<file path="config.mk">
export PLATFORM = asap7
export DESIGN_NAME = multicycle_control_flat
export DESIGN_NICKNAME = d
export VERILOG_FILES = /design/src/rtl/multicycle_control_if.sv /design/src/rtl/multicycle_control.sv /design/src/flat_wrapper.sv
export SDC_FILE = /design/constraint.sdc
export NUM_CORES = 1
export LEC_CHECK = 0
export BUFFER_PORTS_ARGS = -buffer_cell BUFx2_ASAP7_75t_R
export CAP_MARGIN = 20
export CORE_ASPECT_RATIO = 2
export CORE_MARGIN = 1.2
export CORE_UTILIZATION = 50
export CORNER = BC
export DETAILED_ROUTE_END_ITERATION = 10
export PLACE_DENSITY = 0.72
export SETUP_SLACK_MARGIN = 40.0
export SLEW_MARGIN = 20
export SYNTH_ARGS = -nofsm -noshare
export SYNTH_HDL_FRONTEND = slang
export SYNTH_SLANG_ARGS = --single-unit
</file>
<file path="constraint.sdc">
# times in ps, capacitances in fF
create_clock -name clk -period 551 [get_ports clk]
set_input_delay 55.1 -clock clk [delete_from_list [all_inputs] [get_ports clk]]
set_output_delay 55.1 -clock clk [all_outputs]
set_load 10 [all_outputs]
</file>
<file path="src/rtl/multicycle_control_if.sv">
// multicycle_control_if: bundles the instruction-register fields, the memory
// handshake and every datapath control line of the multicycle MIPS sequencer.
//
// Memory handshake: mem_req acts as "valid" and mem_ready as "ready". While
// mem_req is high, iord and mem_write are held stable. The request completes
// on the first rising edge where mem_req and mem_ready are both high.
// mem_ready is ignored when no request is pending.
interface multicycle_control_if;
  logic [5:0] opcode;
  logic [5:0] funct;
  logic       mem_ready;
  logic       mem_req;
  logic       iord;
  logic       mem_write;
  logic       ir_write;
  logic       pc_write;
  logic       branch;
  logic [1:0] pc_src;
  logic       alu_src_a;
  logic [1:0] alu_src_b;
  logic [2:0] alu_ctrl;
  logic       reg_dest;
  logic       reg_wsrc;
  logic       reg_write;
  logic       illegal;
  logic       halted;
  logic [3:0] state;

  // Sequencer side: reads the instruction fields and mem_ready, drives the controls.
  modport master (
    input  opcode, funct, mem_ready,
    output mem_req, iord, mem_write, ir_write, pc_write, branch, pc_src,
           alu_src_a, alu_src_b, alu_ctrl, reg_dest, reg_wsrc, reg_write,
           illegal, halted, state
  );

  // Datapath/memory side: the mirror image of the sequencer.
  modport slave (
    output opcode, funct, mem_ready,
    input  mem_req, iord, mem_write, ir_write, pc_write, branch, pc_src,
           alu_src_a, alu_src_b, alu_ctrl, reg_dest, reg_wsrc, reg_write,
           illegal, halted, state
  );
endinterface

</file>
<file path="src/rtl/multicycle_control.sv">
// multicycle_control: Moore sequencer for a multicycle MIPS datapath with one
// shared instruction/data memory. It waits on mem_ready in the memory states
// and halts when a memory request stays unanswered for TIMEOUT_CYCLES cycles
// (0 disables the timeout). Most control outputs are registered and decoded
// from the next state. ir_write and pc_write in FETCH follow mem_ready directly.
// Define MULTICYCLE_CTRL_ADDI_J_EN to add the addi and j instructions. Without
// it, both opcodes decode as illegal.
module multicycle_control #(
  parameter int unsigned TIMEOUT_CYCLES = 16
) (
  input logic                  clk,
  input logic                  reset,
  multicycle_control_if.master bus
);

  localparam logic [5:0] OP_RTYPE = 6'b000000;
  localparam logic [5:0] OP_LW    = 6'b100011;
  localparam logic [5:0] OP_SW    = 6'b101011;
  localparam logic [5:0] OP_BEQ   = 6'b000100;
`ifdef MULTICYCLE_CTRL_ADDI_J_EN
  localparam logic [5:0] OP_ADDI  = 6'b001000;
  localparam logic [5:0] OP_J     = 6'b000010;
`endif

  localparam logic [2:0] ALU_ADD = 3'b010;
  localparam logic [2:0] ALU_SUB = 3'b110;
  localparam logic [2:0] ALU_AND = 3'b000;
  localparam logic [2:0] ALU_OR  = 3'b001;
  localparam logic [2:0] ALU_SLT = 3'b111;

  // The counter holds the number of wait cycles already spent. The timeout
  // fires on the TIMEOUT_CYCLES-th consecutive wait cycle.
  localparam logic       TMO_EN   = (TIMEOUT_CYCLES != 0);
  localparam logic [7:0] TMO_LAST = (TIMEOUT_CYCLES == 0) ? 8'd0 : 8'(TIMEOUT_CYCLES - 1);

  typedef enum logic [3:0] {
    S_FETCH   = 4'd0,
    S_DECODE  = 4'd1,
    S_MEMADR  = 4'd2,
    S_MEMRD   = 4'd3,
    S_MEMWB   = 4'd4,
    S_MEMWR   = 4'd5,
    S_EXEC    = 4'd6,
    S_ALUWB   = 4'd7,
    S_BRANCH  = 4'd8,
`ifdef MULTICYCLE_CTRL_ADDI_J_EN
    S_ADDIEX  = 4'd9,
    S_ADDIWB  = 4'd10,
    S_JUMP    = 4'd11,
`endif
    S_ILLEGAL = 4'd12,
    S_HALT    = 4'd13
  } state_t;

  typedef struct packed {
    logic       mem_req;
    logic       iord;
    logic       mem_write;
    logic       pc_write;
    logic       branch;
    logic [1:0] pc_src;
    logic       alu_src_a;
    logic [1:0] alu_src_b;
    logic [2:0] alu_ctrl;
    logic       reg_dest;
    logic       reg_wsrc;
    logic       reg_write;
    logic       illegal;
    logic       halted;
  } ctrl_t;

  state_t     state;
  state_t     nxt;
  ctrl_t      ctrl_q;
  logic [7:0] tmo_cnt;
  logic       tmo_hit;
  logic       in_mem_state;
  logic       fetch_done;
  logic       run;

  // Returns 1 when funct selects one of the supported R-type operations.
  function automatic logic funct_ok(input logic [5:0] fn);
    case (fn)
      6'b100000, 6'b100010, 6'b100100, 6'b100101, 6'b101010: funct_ok = 1'b1;
      default:                                               funct_ok = 1'b0;
    endcase
  endfunction

  // Maps an R-type funct code to the ALU operation.
  function automatic logic [2:0] alu_for_funct(input logic [5:0] fn);
    case (fn)
      6'b100010: alu_for_funct = ALU_SUB;
      6'b100100: alu_for_funct = ALU_AND;
      6'b100101: alu_for_funct = ALU_OR;
      6'b101010: alu_for_funct = ALU_SLT;
      default:   alu_for_funct = ALU_ADD;
    endcase
  endfunction

  // Returns the Moore control word for a state. Registering this for the next
  // state makes the outputs line up with the state register.
  function automatic ctrl_t outputs_for(input state_t s, input logic [5:0] fn);
    ctrl_t c;
    c          = '0;
    c.alu_ctrl = ALU_ADD;
    case (s)
      S_FETCH:   begin c.mem_req = 1'b1; c.alu_src_b = 2'b01; end
      S_DECODE:  c.alu_src_b = 2'b11;
      S_MEMADR:  begin c.alu_src_a = 1'b1; c.alu_src_b = 2'b10; end
      S_MEMRD:   begin c.mem_req = 1'b1; c.iord = 1'b1; end
      S_MEMWB:   begin c.reg_write = 1'b1; c.reg_wsrc = 1'b1; end
      S_MEMWR:   begin c.mem_req = 1'b1; c.iord = 1'b1; c.mem_write = 1'b1; end
      S_EXEC:    begin c.alu_src_a = 1'b1; c.alu_ctrl = alu_for_funct(fn); end
      S_ALUWB:   begin c.reg_write = 1'b1; c.reg_dest = 1'b1; end
      S_BRANCH:  begin
        c.alu_src_a = 1'b1;
        c.alu_ctrl  = ALU_SUB;
        c.branch    = 1'b1;
        c.pc_src    = 2'b01;
      end
`ifdef MULTICYCLE_CTRL_ADDI_J_EN
      S_ADDIEX:  begin c.alu_src_a = 1'b1; c.alu_src_b = 2'b10; end
      S_ADDIWB:  c.reg_write = 1'b1;
      S_JUMP:    begin c.pc_write = 1'b1; c.pc_src = 2'b10; end
`endif
      S_ILLEGAL: c.illegal = 1'b1;
      S_HALT:    c.halted = 1'b1;
      default:   ;
    endcase
    return c;
  endfunction

  assign in_mem_state = (state == S_FETCH) || (state == S_MEMRD) || (state == S_MEMWR);
  assign tmo_hit      = TMO_EN && (tmo_cnt == TMO_LAST);

  // Next-state decode. In a memory state, mem_ready takes priority over the timeout.
  always_comb begin
    nxt = state;
    case (state)
      S_FETCH:   nxt = bus.mem_ready ? S_DECODE : (tmo_hit ? S_HALT : S_FETCH);
      S_DECODE: begin
        if (bus.opcode == OP_LW || bus.opcode == OP_SW)          nxt = S_MEMADR;
        else if (bus.opcode == OP_RTYPE && funct_ok(bus.funct))  nxt = S_EXEC;
        else if (bus.opcode == OP_BEQ)                           nxt = S_BRANCH;
`ifdef MULTICYCLE_CTRL_ADDI_J_EN
        else if (bus.opcode == OP_ADDI)                          nxt = S_ADDIEX;
        else if (bus.opcode == OP_J)                             nxt = S_JUMP;
`endif
        else                                                     nxt = S_ILLEGAL;
      end
      S_MEMADR:  nxt = (bus.opcode == OP_SW) ? S_MEMWR : S_MEMRD;
      S_MEMRD:   nxt = bus.mem_ready ? S_MEMWB : (tmo_hit ? S_HALT : S_MEMRD);
      S_MEMWB:   nxt = S_FETCH;
      S_MEMWR:   nxt = bus.mem_ready ? S_FETCH : (tmo_hit ? S_HALT : S_MEMWR);
      S_EXEC:    nxt = S_ALUWB;
      S_ALUWB:   nxt = S_FETCH;
      S_BRANCH:  nxt = S_FETCH;
`ifdef MULTICYCLE_CTRL_ADDI_J_EN
      S_ADDIEX:  nxt = S_ADDIWB;
      S_ADDIWB:  nxt = S_FETCH;
      S_JUMP:    nxt = S_FETCH;
`endif
      S_ILLEGAL: nxt = S_FETCH;
      S_HALT:    nxt = S_HALT;
      default:   nxt = S_FETCH;
    endcase
  end

  // State register, registered control word, and wait-cycle counter. The counter
  // clears on any state change, on mem_ready, and outside the memory states.
  always_ff @(posedge clk) begin
    if (reset) begin
      state   <= S_FETCH;
      ctrl_q  <= outputs_for(S_FETCH, bus.funct);
      tmo_cnt <= 8'd0;
    end else begin
      state  <= nxt;
      ctrl_q <= outputs_for(nxt, bus.funct);
      if (nxt != state || bus.mem_ready || !in_mem_state) begin
        tmo_cnt <= 8'd0;
      end else if (tmo_cnt != 8'hFF) begin
        tmo_cnt <= tmo_cnt + 8'd1;
      end
    end
  end

  // Strobes are forced low while reset is high, including the Mealy fetch writes.
  assign run        = ~reset;
  assign fetch_done = (state == S_FETCH) && bus.mem_ready;

  assign bus.mem_req   = ctrl_q.mem_req & run;
  assign bus.iord      = ctrl_q.iord;
  assign bus.mem_write = ctrl_q.mem_write & run;
  assign bus.ir_write  = fetch_done & run;
  assign bus.pc_write  = (ctrl_q.pc_write | fetch_done) & run;
  assign bus.branch    = ctrl_q.branch & run;
  assign bus.pc_src    = ctrl_q.pc_src;
  assign bus.alu_src_a = ctrl_q.alu_src_a;
  assign bus.alu_src_b = ctrl_q.alu_src_b;
  assign bus.alu_ctrl  = ctrl_q.alu_ctrl;
  assign bus.reg_dest  = ctrl_q.reg_dest;
  assign bus.reg_wsrc  = ctrl_q.reg_wsrc;
  assign bus.reg_write = ctrl_q.reg_write & run;
  assign bus.illegal   = ctrl_q.illegal & run;
  assign bus.halted    = ctrl_q.halted;
  assign bus.state     = state;

endmodule

</file>
<file path="src/flat_wrapper.sv">
// flat-port wrapper written by rule: the top's interface ports become plain ports
module multicycle_control_flat 
#(
  parameter int unsigned TIMEOUT_CYCLES = 16
)
  (clk, reset, bus_opcode, bus_funct, bus_mem_ready, bus_mem_req, bus_iord, bus_mem_write, bus_ir_write, bus_pc_write, bus_branch, bus_pc_src, bus_alu_src_a, bus_alu_src_b, bus_alu_ctrl, bus_reg_dest, bus_reg_wsrc, bus_reg_write, bus_illegal, bus_halted, bus_state);
  multicycle_control_if bus_i ();
  input logic clk;
  input logic reset;
  input wire logic [$bits(bus_i.opcode)-1:0] bus_opcode;
  input wire logic [$bits(bus_i.funct)-1:0] bus_funct;
  input wire logic [$bits(bus_i.mem_ready)-1:0] bus_mem_ready;
  output wire logic [$bits(bus_i.mem_req)-1:0] bus_mem_req;
  output wire logic [$bits(bus_i.iord)-1:0] bus_iord;
  output wire logic [$bits(bus_i.mem_write)-1:0] bus_mem_write;
  output wire logic [$bits(bus_i.ir_write)-1:0] bus_ir_write;
  output wire logic [$bits(bus_i.pc_write)-1:0] bus_pc_write;
  output wire logic [$bits(bus_i.branch)-1:0] bus_branch;
  output wire logic [$bits(bus_i.pc_src)-1:0] bus_pc_src;
  output wire logic [$bits(bus_i.alu_src_a)-1:0] bus_alu_src_a;
  output wire logic [$bits(bus_i.alu_src_b)-1:0] bus_alu_src_b;
  output wire logic [$bits(bus_i.alu_ctrl)-1:0] bus_alu_ctrl;
  output wire logic [$bits(bus_i.reg_dest)-1:0] bus_reg_dest;
  output wire logic [$bits(bus_i.reg_wsrc)-1:0] bus_reg_wsrc;
  output wire logic [$bits(bus_i.reg_write)-1:0] bus_reg_write;
  output wire logic [$bits(bus_i.illegal)-1:0] bus_illegal;
  output wire logic [$bits(bus_i.halted)-1:0] bus_halted;
  output wire logic [$bits(bus_i.state)-1:0] bus_state;
  assign bus_i.opcode = bus_opcode;
  assign bus_i.funct = bus_funct;
  assign bus_i.mem_ready = bus_mem_ready;
  assign bus_mem_req = bus_i.mem_req;
  assign bus_iord = bus_i.iord;
  assign bus_mem_write = bus_i.mem_write;
  assign bus_ir_write = bus_i.ir_write;
  assign bus_pc_write = bus_i.pc_write;
  assign bus_branch = bus_i.branch;
  assign bus_pc_src = bus_i.pc_src;
  assign bus_alu_src_a = bus_i.alu_src_a;
  assign bus_alu_src_b = bus_i.alu_src_b;
  assign bus_alu_ctrl = bus_i.alu_ctrl;
  assign bus_reg_dest = bus_i.reg_dest;
  assign bus_reg_wsrc = bus_i.reg_wsrc;
  assign bus_reg_write = bus_i.reg_write;
  assign bus_illegal = bus_i.illegal;
  assign bus_halted = bus_i.halted;
  assign bus_state = bus_i.state;
  multicycle_control #(.TIMEOUT_CYCLES(TIMEOUT_CYCLES)) u_core (.clk(clk), .reset(reset), .bus(bus_i));
endmodule
</file>
<file path="asap7_excerpts/config.mk">
# From asap7/config.mk (excerpt)
# A value set with ?= is a default, which the design's own settings replace.
export DONT_USE_CELLS          = *x1p*_ASAP7* *xp*_ASAP7*
export DONT_USE_CELLS          += SDF* ICG*
export IO_PLACER_H             ?= M4
export IO_PLACER_V             ?= M5
export MIN_ROUTING_LAYER       ?= M2
export MIN_CLK_ROUTING_LAYER   ?= M4
export MAX_ROUTING_LAYER       ?= M7
</file>
<file path="asap7_excerpts/tech.lef">
# From asap7/lef/asap7_tech_1x_201209.lef (excerpt)
LAYER M1
  TYPE ROUTING ;
  DIRECTION VERTICAL ;
  PITCH 0.036 ;
  WIDTH 0.018 ;
END M1
LAYER M2
  TYPE ROUTING ;
  DIRECTION HORIZONTAL ;
  WIDTH 0.018 ;
  PITCH 0.045 0.036 ;
END M2
LAYER M3
  TYPE ROUTING ;
  DIRECTION VERTICAL ;
  PITCH 0.036 ;
  WIDTH 0.018 ;
END M3
LAYER M4
  TYPE ROUTING ;
  DIRECTION HORIZONTAL ;
  PITCH 0.048 ;
  WIDTH 0.024 ;
END M4
LAYER M5
  TYPE ROUTING ;
  DIRECTION VERTICAL ;
  PITCH 0.048 ;
  WIDTH 0.024 ;
END M5
LAYER M6
  TYPE ROUTING ;
  DIRECTION HORIZONTAL ;
  PITCH 0.064 ;
  WIDTH 0.032 ;
END M6
LAYER M7
  TYPE ROUTING ;
  DIRECTION VERTICAL ;
  PITCH 0.064 ;
  WIDTH 0.032 ;
  TYPE ROUTING ;
  DIRECTION VERTICAL ;
END M7
# From asap7/lef/asap7sc7p5t_28_R_1x_220121a.lef (excerpt)
SITE asap7sc7p5t
  CLASS CORE ;
  SIZE 0.054 BY 0.270 ;
END asap7sc7p5t
</file>
<file path="asap7_excerpts/setRC.tcl">
# From asap7/setRC.tcl (excerpt)
# Resistance in kohm and capacitance in fF, per um of wire. Final timing uses extracted values instead.
set_layer_rc -layer M2 -resistance 4.62311E-02 -capacitance 1.84542E-01
set_layer_rc -layer M3 -resistance 3.63251E-02 -capacitance 1.53955E-01
set_layer_rc -layer M4 -resistance 2.03083E-02 -capacitance 1.89434E-01
set_layer_rc -layer M5 -resistance 1.93005E-02 -capacitance 1.71593E-01
set_layer_rc -layer M6 -resistance 1.18619E-02 -capacitance 1.76146E-01
set_layer_rc -layer M7 -resistance 1.25311E-02 -capacitance 1.47030E-01
set_wire_rc -signal -resistance 3.23151E-02 -capacitance 1.73323E-01
set_wire_rc -clock -resistance 5.13971E-02 -capacitance 1.44549E-01
</file>
<file path="asap7_excerpts/cells.lib">
/* An excerpt, not the whole library; the values are those that the flow read. Cells: for some kinds
   of gate, the type with the most instances after synthesis of the first run. It also covers part
   of the worst setup path after synthesis of the first run. Delay tables are given for some arcs of
   that path, cut to the rows and columns near its slews and loads. The other tables are samples,
   cut to their first index points. All files have the units and conditions of the first. Other
   cells, attributes and tables are omitted. */
/* asap7/lib/NLDM/asap7sc7p5t_INVBUF_RVT_FF_nldm_220122.lib.gz */
library (asap7sc7p5t_INVBUF_RVT_FF_nldm_211120) {
  delay_model : table_lookup;
  capacitive_load_unit (1,ff);
  leakage_power_unit : "1pW";
  time_unit : "1ps";
  voltage_unit : "1V";
  input_threshold_pct_fall : 50;
  input_threshold_pct_rise : 50;
  nom_temperature : 0;
  nom_voltage : 0.77;
  output_threshold_pct_fall : 50;
  output_threshold_pct_rise : 50;
  slew_lower_threshold_pct_fall : 10;
  slew_lower_threshold_pct_rise : 10;
  slew_upper_threshold_pct_fall : 90;
  slew_upper_threshold_pct_rise : 90;
  operating_conditions (PVT_0P77V_0C) {
    process : 1;
    temperature : 0;
    voltage : 0.77;
  }
  lu_table_template (delay_template_7x7_x1) {
    variable_1 : input_net_transition;
    variable_2 : total_output_net_capacitance;
  }
  cell (BUFx2_ASAP7_75t_R) {
    area : 0.0729;
    pin (Y) {
      direction : output;
      function : "A";
      timing () {
        related_pin : "A";
        timing_sense : positive_unate;
        timing_type : combinational;
        cell_rise (delay_template_7x7_x1) {
          index_1 ("10, 20, 40, 80");
          index_2 ("5.76, 11.52");
          values ( \
            "20.7855, 28.5441", \
            "23.4934, 31.2509", \
            "27.2907, 35.1222", \
            "32.3042, 40.0777" \
          );
        }
      }
    }
    pin (A) {
      direction : input;
      capacitance : 0.577042;
    }
  }
  cell (INVx1_ASAP7_75t_R) {
    area : 0.04374;
    leakage_power () {
      value : 32.6162;
    }
    pin (Y) {
      direction : output;
      function : "!A";
    }
    pin (A) {
      direction : input;
      capacitance : 0.683716;
    }
  }
}
/* asap7/lib/NLDM/asap7sc7p5t_SIMPLE_RVT_FF_nldm_211120.lib.gz */
library (asap7sc7p5t_SIMPLE_RVT_FF_nldm_250407) {
  lu_table_template (delay_template_7x7) {
    variable_1 : input_net_transition;
    variable_2 : total_output_net_capacitance;
  }
  cell (AND3x1_ASAP7_75t_R) {
    area : 0.08748;
    pin (Y) {
      direction : output;
      function : "(A * B * C)";
      timing () {
        related_pin : "C";
        timing_sense : positive_unate;
        timing_type : combinational;
        cell_rise (delay_template_7x7) {
          index_1 ("20, 40");
          index_2 ("5.76, 11.52");
          values ( \
            "34.0846, 49.3432", \
            "36.0842, 51.4143" \
          );
        }
      }
    }
    pin (A) {
      direction : input;
      capacitance : 0.653322;
    }
    pin (B) {
      direction : input;
      capacitance : 0.612447;
    }
    pin (C) {
      direction : input;
      capacitance : 0.645417;
    }
  }
  cell (AND4x1_ASAP7_75t_R) {
    area : 0.10206;
    pin (Y) {
      direction : output;
      function : "(A * B * C * D)";
      timing () {
        related_pin : "B";
        timing_sense : positive_unate;
        timing_type : combinational;
        cell_rise (delay_template_7x7) {
          index_1 ("20, 40");
          index_2 ("1.44, 2.88, 5.76");
          values ( \
            "26.0965, 30.9288, 39.3194", \
            "29.2817, 34.2178, 42.7747" \
          );
        }
      }
    }
    pin (A) {
      direction : input;
      capacitance : 0.65759;
    }
    pin (B) {
      direction : input;
      capacitance : 0.613859;
    }
    pin (C) {
      direction : input;
      capacitance : 0.612111;
    }
    pin (D) {
      direction : input;
      capacitance : 0.630056;
    }
  }
  cell (NAND2x1_ASAP7_75t_R) {
    area : 0.08748;
    cell_leakage_power : 73.0228;
    leakage_power () {
      value : 73.0228;
    }
    pin (Y) {
      direction : output;
      function : "(!A) + (!B)";
    }
    pin (A) {
      direction : input;
      capacitance : 1.07898;
    }
    pin (B) {
      direction : input;
      capacitance : 1.08055;
    }
  }
}
/* asap7/lib/NLDM/asap7sc7p5t_SEQ_RVT_FF_nldm_220123.lib */
library (asap7sc7p5t_SEQ_RVT_FF_nldm_220123) {
  lu_table_template (delay_template_7x7) {
    variable_1 : input_net_transition;
    variable_2 : total_output_net_capacitance;
  }
  power_lut_template (passive_power_template_7x1) {
    variable_1 : input_transition_time;
  }
  cell (DFFHQNx1_ASAP7_75t_R) {
    area : 0.2916;
    leakage_power () {
      value : 150.698;
    }
    pin (QN) {
      direction : output;
      function : "IQN";
      timing () {
        related_pin : "CLK";
        timing_sense : non_unate;
        timing_type : rising_edge;
        cell_rise (delay_template_7x7) {
          index_1 ("5, 10, 20");
          index_2 ("1.44, 2.88, 5.76");
          values ( \
            "37.0862, 42.5329, 51.6495", \
            "38.6193, 44.0722, 53.2093", \
            "41.225, 46.6707, 55.7888" \
          );
        }
      }
    }
    pin (CLK) {
      direction : input;
      capacitance : 0.52201;
      internal_power () {
        when : "(!D * !QN)";
        fall_power (passive_power_template_7x1) {
          index_1 ("5, 10");
          values ( \
            "0.729938, 0.724046" \
          );
        }
      }
    }
    pin (D) {
      direction : input;
      capacitance : 0.62135;
    }
    ff (IQN,IQNN) {
      clocked_on : "CLK";
      next_state : "!D";
    }
  }
}
</file>
# After elaboration in Yosys (flattened, before gate mapping)
# Cells that the tools add are included.
# classes
addsub	1
eq_ne	27
n_mux	27
bitwise	9
reduce_logical	17
# ops
cell	n
6-bit == test, second input constant	7
4-bit two-way mux	8
4-bit case mux with 7 select lines	1
4-bit by 3-bit == test with 1-bit output, second input constant	6
4-bit by 2-bit == test with 1-bit output, second input constant	4
4-bit == test, second input constant	4
1-bit two-way mux	12
3-bit case mux with 4 select lines	1
3-bit two-way mux	3
8-bit by 1-bit adder with 8-bit output, second input constant	1
4-bit by 1-bit == test with 1-bit output, second input constant	2
8-bit by 4-bit == test with 1-bit output, second input constant	1
4-bit logical NOT	2
8-bit inequality test, second input constant	1
1-bit AND	7
6-bit by 3-bit == test with 1-bit output, second input constant	1
6-bit logical NOT	1
2-bit case mux with 3 select lines	1
3-bit case mux with 2 select lines	1
2-bit OR reduction	3
3-bit OR reduction	2
1-bit logical OR	5
5-bit OR reduction	1
4-bit inequality test	1
other kinds (4)	5
# totals
reg_bits	29
input_bits	15
word_cells	96

# Longest topological paths before layout
# Gate-level depths: netlist of the first run.
# logic_depth
ltp_word	13
depth_mapped	8
ltp_nobuf	6

# Least setup slack after synthesis of the first run
# Ideal clock, no wire load.
# synth_timing
path_kind	register to output
start	register u_core.state[3] (netlist: u_core.bus.state[3])
end	output port bus_pc_write
arrival_ps	179.1
t_required_ps	495.9
slack_ps	316.8
path_stages_with_launch	5
cell_sequence	DFFHQNx1 BUFx2 AND4x1 AND3x1 BUFx2
# synth_via
elab_chain_cells	4
# synth_rtl
element	line	text
start: declaration	multicycle_control.sv:72	state_t state;
start signal: assignment	multicycle_control.sv:177	state <= nxt;
4-bit logical NOT	multicycle_control.sv:189	assign fetch_done = (state == S_FETCH) && bus.mem_ready;
1-bit logical AND	multicycle_control.sv:189	
1-bit bitwise OR	multicycle_control.sv:195	assign bus.pc_write = (ctrl_q.pc_write | fetch_done) & run;
1-bit AND	multicycle_control.sv:195	
end: declaration	flat_wrapper.sv:17	output wire logic [$bits(bus_i.pc_write)-1:0] bus_pc_write;
# Every way passes these cells.

# Worst setup path after layout of the first run
# layout_timing
start	register u_core.state[3] (netlist: u_core.bus.state[3])
end	output port bus_ir_write
# layout_via
elab_chain_cells	3
# layout_rtl
element	line	text
4-bit logical NOT	multicycle_control.sv:189	
1-bit logical AND	multicycle_control.sv:189	
1-bit AND	multicycle_control.sv:194	assign bus.ir_write = fetch_done & run;
end: declaration	flat_wrapper.sv:16	output wire logic [$bits(bus_i.ir_write)-1:0] bus_ir_write;
# Every way passes these cells.

# Use of the excerpt's cells after synthesis of the first run
# synth_cell_usage
cell	n	area_um2
DFFHQNx1	27	7.873
INVx1	25	1.094
NAND2x1	15	1.312
BUFx2	14	1.021
AND3x1	12	1.050
AND4x1	7	0.714
types not in the excerpt (30)	87	9.564
all cells	187	22.628

# Slew, load and delay along the worst setup path after synthesis of the first run
# Ideal clock, no wire load.
# synth_path_start
path_kind	register to output
launch_clk_at_ps	0.0
# synth_path_arcs
cell	arc	edges	in_slew_ps	load_cap_fF	arc_delay_ps	out_arrival_ps
DFFHQNx1	CLK -> QN	rise -> rise	0.0	2.27	38.7	38.7
BUFx2	A -> Y	rise -> rise	22.3	6.65	25.1	63.8
AND4x1	B -> Y	rise -> rise	22.8	3.02	31.8	95.6
AND3x1	C -> Y	rise -> rise	23.9	10.58	47.2	142.9
BUFx2	A -> Y	rise -> rise	66.0	10.00	36.3	179.1
# synth_path_end
arrival_ps	179.1
t_required_ps	495.9
slack_ps	316.8

==> impl_metrics.tcl, run 1 <==
set metrics [dict create \
    drv_slew 0 \
    grt_max_degree 15 \
    async_reset_ff_share_pct 0 \
    clk_pin_slew_ps 32 \
    htree_levels 1 \
    relSlewSlack_pct 78.9 \
    cts_made_buffers 3 \
    critical_path_buf_inv_count 1 \
    antenna_left 0 \
    leakagePower_uw 0.0159 \
    tightest_slew_ps 67.5 \
    multi_input_comb_area_sq_um 12.3 \
    rr_worst_depth 6 \
    drcViolationCount 0 \
    grt_pass1_vias 1623 \
    avgSynthCellArea_sq_um 0.121 \
    cts_resized 0 \
    postCtsSetupRepairBufs 0 \
    clkSinkCount 27 \
    min_from "bus_funct[2]" \
    place_congestion 0.484 \
    grt_pass1_wl_um 650 \
    numPortBuffers 36 \
    r2r_start "u_core.tmo_cnt[0]" \
    cts_tree "done" \
    drive_gt1_share_pct 37.3 \
    cap_viol_max_count 0 \
    area_delta_synth_final_pct 16.5 \
    viasPerCell 5.56 \
    rsz0062_at_grt "no" \
    r2r_setup_slack_ps 310 \
    cellPowerDensity_nw_per_um2 5960 \
    coreArea_sq_um 43.1 \
    status "complete, no violations" \
    synth_cells 187 \
    required_ps 496 \
    path_cells "AND4x1 > AND3x1 > BUFx2" \
    fmax_ghz 3.97 \
    min_path_cells 2 \
    crit_arrival_ps 197 \
    setup-tns-final_ps 0 \
    setup_viol 0 \
    critPathLaunch "u_core.bus.state[3]" \
    synth_seq_area_share_pct 34.8 \
    place_ws_ps 313 \
    cp_slowest_cell "DFFHQNx1" \
    ir_drop_mv 2.22 \
    synth-seq-cells 27 \
    cts_max_path_buffers 2 \
    holdPathEnd "u_core.bus.alu_ctrl[1]" \
    drt-initial-drc-count 27 \
    die_h_um 11.9 \
    clock_latency_ps 37 \
    syn_area_sq_um 22.6 \
    n_fill_cell 238 \
    synth_flop_cell "DFFHQNx1" \
    synth_most_common_cell "DFFHQNx1" \
    critPathLaunchType "register" \
    dp_hpwl_um 350 \
    die_area_sq_um 85.2 \
    clockRootBuffer "BUFx2" \
    grtUsageTotal_pct 5.90 \
    fin_crit_sh_pct 45.7 \
    path_class "reg2out" \
    hold_buffers 0 \
    hold_viol 0 \
    skew_ps 3.39 \
    setup_ws_ps 299 \
    num-nets-final 228 \
    synth_top_cell_area_share_pct 34.8 \
    cp_top_family "flip-flops" \
    worstSetupEndpointType "output port" \
    p_int_uw 104 \
    seq_area_sq_um 7.87 \
    fin_crit_ps 252 \
    min_path_type "in2reg" \
    synth_area_leaders "DFFHQNx1 (35%), NAND2x1 (5.8%), AND2x2 (5.0%), INVx1 (4.8%), AND3x1 (4.6%)" \
    r2r_end "u_core.bus.iord" \
    syn_nets 202 \
    start_util_pct 52.5 \
    clkPwrFrac_pct 19.9 \
    power_switching_uw 52.7 \
    cp_slowest_stage_delay_ps 68 \
    wire_per_inst_um 1.45 \
    num_rows 34 \
    post_synth_num_cell_types 36 \
    synth_common_cells "DFFHQNx1 (27), INVx1 (25), NAND2x1 (15)" \
    p_comb_share_pct 28.1 \
    vias 1557 \
    p_sw_share_pct 33.6 \
    gr-total-overflow 0 \
    yosys_warnings 1 \
    synth_area_leader_cell "DFFHQNx1" \
    antennaDiodeCount 0 \
    fp.dieW_um 7.16 \
    io_pins 38 \
    drt_pre_antenna_iters 2 \
    seqPwrFrac_pct 52.1 \
    drt-total-wl_um 407 \
    worstPathMaxFanout 12 \
]
## how the worst max path moves through the flow
stage | endpoint | slack, ps | cells past startpoint
final | bus_ir_write | 299 | 3
after global routing | bus_ir_write | 292 | 3
after CTS | bus_ir_write | 300 | 3
after detailed placement | u_core.tmo_cnt[6] | 313 | 6
after global placement | u_core.bus.alu_ctrl[0] | 317 | 7
after floorplan | bus_pc_write | 317 | 4
## power groups by stage
stage	Clock, uW	Sequential [uW]	Combinational [uW]
2_1_floorplan	0	82.9	38.9
3_3_place_gp	0	84.5	43.6
3_5_place_dp	0	84.6	44.2
4_1_cts	31.8	81.7	44.2
5_1_grt	33.5	82.0	45.6
6_report	31.2	81.8	44.1
## layer usage
layer | GRT usage, % | vias up | wire, um | share of wire (%)
M7 | 0 | - | 0 | 0
M6 | 0 | 0 | 0 | 0
M5 | 2.47 | 0 | 28 | 6.9
M4 | 1.39 | 28 | 22 | 5.4
M3 | 15.5 | 74 | 243 | 60
M2 | 8.47 | 788 | 113 | 28
M1 | - | 667 | - | -
## metrics by stage
stage               util, %  hold WS (ps)  power [uW]  cells  instance area, sq um
CTS                    61.1          25.2         158    280                  26.4
detailed placement     60.4          48.2         129    276                  26.1
global placement       60.4          45.9         128    276                  26.1
floorplan                 -          45.0         122    187                  22.6
finish                 61.1          25.2         157    280                  26.4
global route           61.1          24.6         161    280                  26.4
## cell type report
type | count | area share, %
clock buffers | 4 | 1.11
inverters | 27 | 4.59
multi-input cells | 117 | 46.8
flip-flops and latches | 27 | 29.9
well taps | 68 | 7.52
tie cells | 1 | 0.166
repair buffers | 36 | 9.96
## placed cells by master (no fill, tap or decap), drive strengths merged, types with 7 or more instances in the layout
master / instances
AO21: 8
INV: 27
AND4: 7
OR3: 8
NOR2: 12
NAND2: 15
AND2: 13
DFFHQN: 27
BUF: 40
AND3: 12
## cells by family (layout without fill, tap and decap cells)
| family | Yosys count | count (layout) | share of synthesized area, % |
|---|---|---|---|
| AOI/OAI and AO/OA | 33 | 33 | 18.6 |
| DFF | 27 | 27 | 34.8 |
| xor gates and xnor gates | 4 | 4 | 2.84 |
| and+or+nand+nor | 80 | 80 | 33.1 |
| other | 1 | 1 | 0.193 |
| buffers and inverters | 42 | 67 | 10.5 |
## flip-flops by register name, indices dropped and copies added (netlist names)
signal and count:
u_core.bus.pc_src 1, u_core.bus.halted 1, u_core.bus.iord 1, u_core.tmo_cnt 8
u_core.ctrl_q 4, u_core.bus.reg_dest 1, u_core.bus.state 4, u_core.bus.alu_ctrl 3
u_core.bus.reg_wsrc 1, u_core.bus.alu_src_a 1, u_core.bus.alu_src_b 2
Note: power is estimated with default switching activity, not from simulation.
==> inputs of run 2 (changes only) <==
==> constraint.sdc (replaced) <==
# times in ps, capacitances in fF
create_clock -name clk -period 256 [get_ports clk]
set_input_delay 25.6 -clock clk [delete_from_list [all_inputs] [get_ports clk]]
set_output_delay 25.6 -clock clk [all_outputs]
set_load 10 [all_outputs]
==> impl_metrics.tcl, run 2 (synthesis gave the netlist of run 1 again) <==
set metrics [dict create \
    num-nets-final 244 \
    final_cell_mix "BUFx2 (41), INVx1 (24), DFFHQNx1 (23), NAND2x1 (15), AND2x2 (13)" \
    top_regs "u_core.tmo_cnt (8), u_core.bus.state (4), u_core.ctrl_q (4)" \
    io_pins 38 \
    setup_ws_ps 39.6 \
    clkSinkCount 27 \
    cts_made_buffers 3 \
    coreArea_sq_um 43.1 \
    crit_arrival_ps 242 \
    drt-initial-drc-count 36 \
    final_common_cell "BUFx2" \
    clk_pin_slew_ps 32 \
    drt_pre_antenna_iters 2 \
    start_util_pct 52.5 \
    htree_levels 1 \
    place_ws_ps 30.3 \
    n_fill_cell 237 \
    numPortBuffers 36 \
    hold_viol 0 \
    grt_max_degree 15 \
    setup-tns-final_ps 0 \
    place_congestion 0.507 \
    min_path_type "in2reg" \
    cts_max_path_buffers 2 \
    drv_slew 0 \
    dp_hpwl_um 374 \
    rsz0062_at_grt "yes" \
    num_rows 34 \
    die_h_um 11.9 \
    area_delta_synth_final_pct 24.0 \
    fin_crit_ps 216 \
    status "complete, no violations" \
    grtUsageTotal_pct 6.57 \
    antenna_left 0 \
    required_ps 282 \
    skew_ps 3.34 \
    grt_pass1_wl_um 709 \
    drive_gt1_share_pct 45.2 \
    largest_register_ffs 8 \
    fmax_ghz 4.62 \
    drcViolationCount 0 \
    relSlewSlack_pct 81.9 \
    largest_register "u_core.tmo_cnt" \
    fin_crit_sh_pct 84.5 \
    clockRootBuffer "BUFx2" \
    cap_viol_max_count 0 \
    antennaDiodeCount 0 \
    path_class "reg2reg" \
    critPathLaunchType "register" \
    leakagePower_uw 0.0187 \
    clock_latency_ps 37 \
    drt-total-wl_um 451 \
    gr-total-overflow 0 \
    viasPerCell 5.67 \
    cts_tree "done" \
    finalPower_uw 346 \
    fp.dieW_um 7.16 \
    vias 1678 \
    cellPowerDensity_nw_per_um2 12300 \
    tightest_slew_ps 57.9 \
    wire_per_inst_um 1.52 \
    worstSetupEndpointType "register" \
    setup_viol 0 \
    die_area_sq_um 85.2 \
    grt_pass1_vias 1654 \
    ir_drop_mv 5.97 \
    r2r_setup_slack_ps 40 \
    worstPathMaxFanout 5 \
]
[run 2: changes by cell type in the layout (fill, tap and decap cells not counted), sizes merged]
cell | before | now
BUF | 40 | 56
[run 2: worst paths after layout]
check / startpoint / end / cells after the start
setup / recovery: u_core.tmo_cnt[3] / u_core.bus.iord / 7
hold / removal: bus_funct[1] / u_core.bus.alu_ctrl[1] / 3
setup reg to reg: u_core.tmo_cnt[3] / u_core.bus.iord / 7
hold reg to reg: u_core.tmo_cnt[7] / u_core.tmo_cnt[7] / 2
[run 2: power breakdown]
| group | total (uW) | switching [uW] | internal, uW | leakage [uW] |
|---|---|---|---|---|
| Combinational | 103 | 63.7 | 39.5 | 0.0140 |
| Clock | 67.3 | 46.2 | 21.1 | 0.000174 |
| Sequential | 175 | 5.65 | 170 | 0.00451 |
[run 2: through the flow]
step | cells | hold WS [ps] | cell area, sq um | util [%]
after global placement | 277 | 37.1 | 26.2 | 60.8
after CTS | 288 | 5.69 | 27.2 | 63.0
after floorplan | 187 | 20.9 | 22.7 | -
final | 296 | 5.73 | 28.1 | 65.1
after detailed placement | 277 | 37.4 | 26.2 | 60.8
after global routing | 296 | 4.61 | 28.1 | 65.1
[run 2: cell type report]
class	count	area (sq um)	share of cell area, %
Multi-Input combinational cell	117	12.4	44.1
Sequential cell	27	7.93	28.3
Timing Repair Buffer	52	4.18	14.9
Tap cell	68	1.98	7.06
Inverter	27	1.25	4.47
Clock buffer	4	0.292	1.04
Tie cell	1	0.0437	0.156
[run 2: per-layer routing]
metal	routed length, um	GRT usage, %
M7	0	0
M6	0	0
M5	32	2.67
M4	22	1.49
M3	282	18.1
M2	114	8.64
[run 2: timing repair]
action,4_1_cts,5_1_grt
hold endpoints to repair,1,0
endpoints found under the setup margin,9,10
pin swaps,3,5
resized for setup,5,4
gates cloned,0,0
hold buffers,1,0
setup buffers,6,8
[run 2: critical path, stage by stage, from the launching register on]
cell      delay (ps)
DFFHQNx1          43
OR4x2             36
BUFx6f            15
OA31x2            18
AO221x1           24
AO21x2            23
OR3x2             32
OAI22x1           13
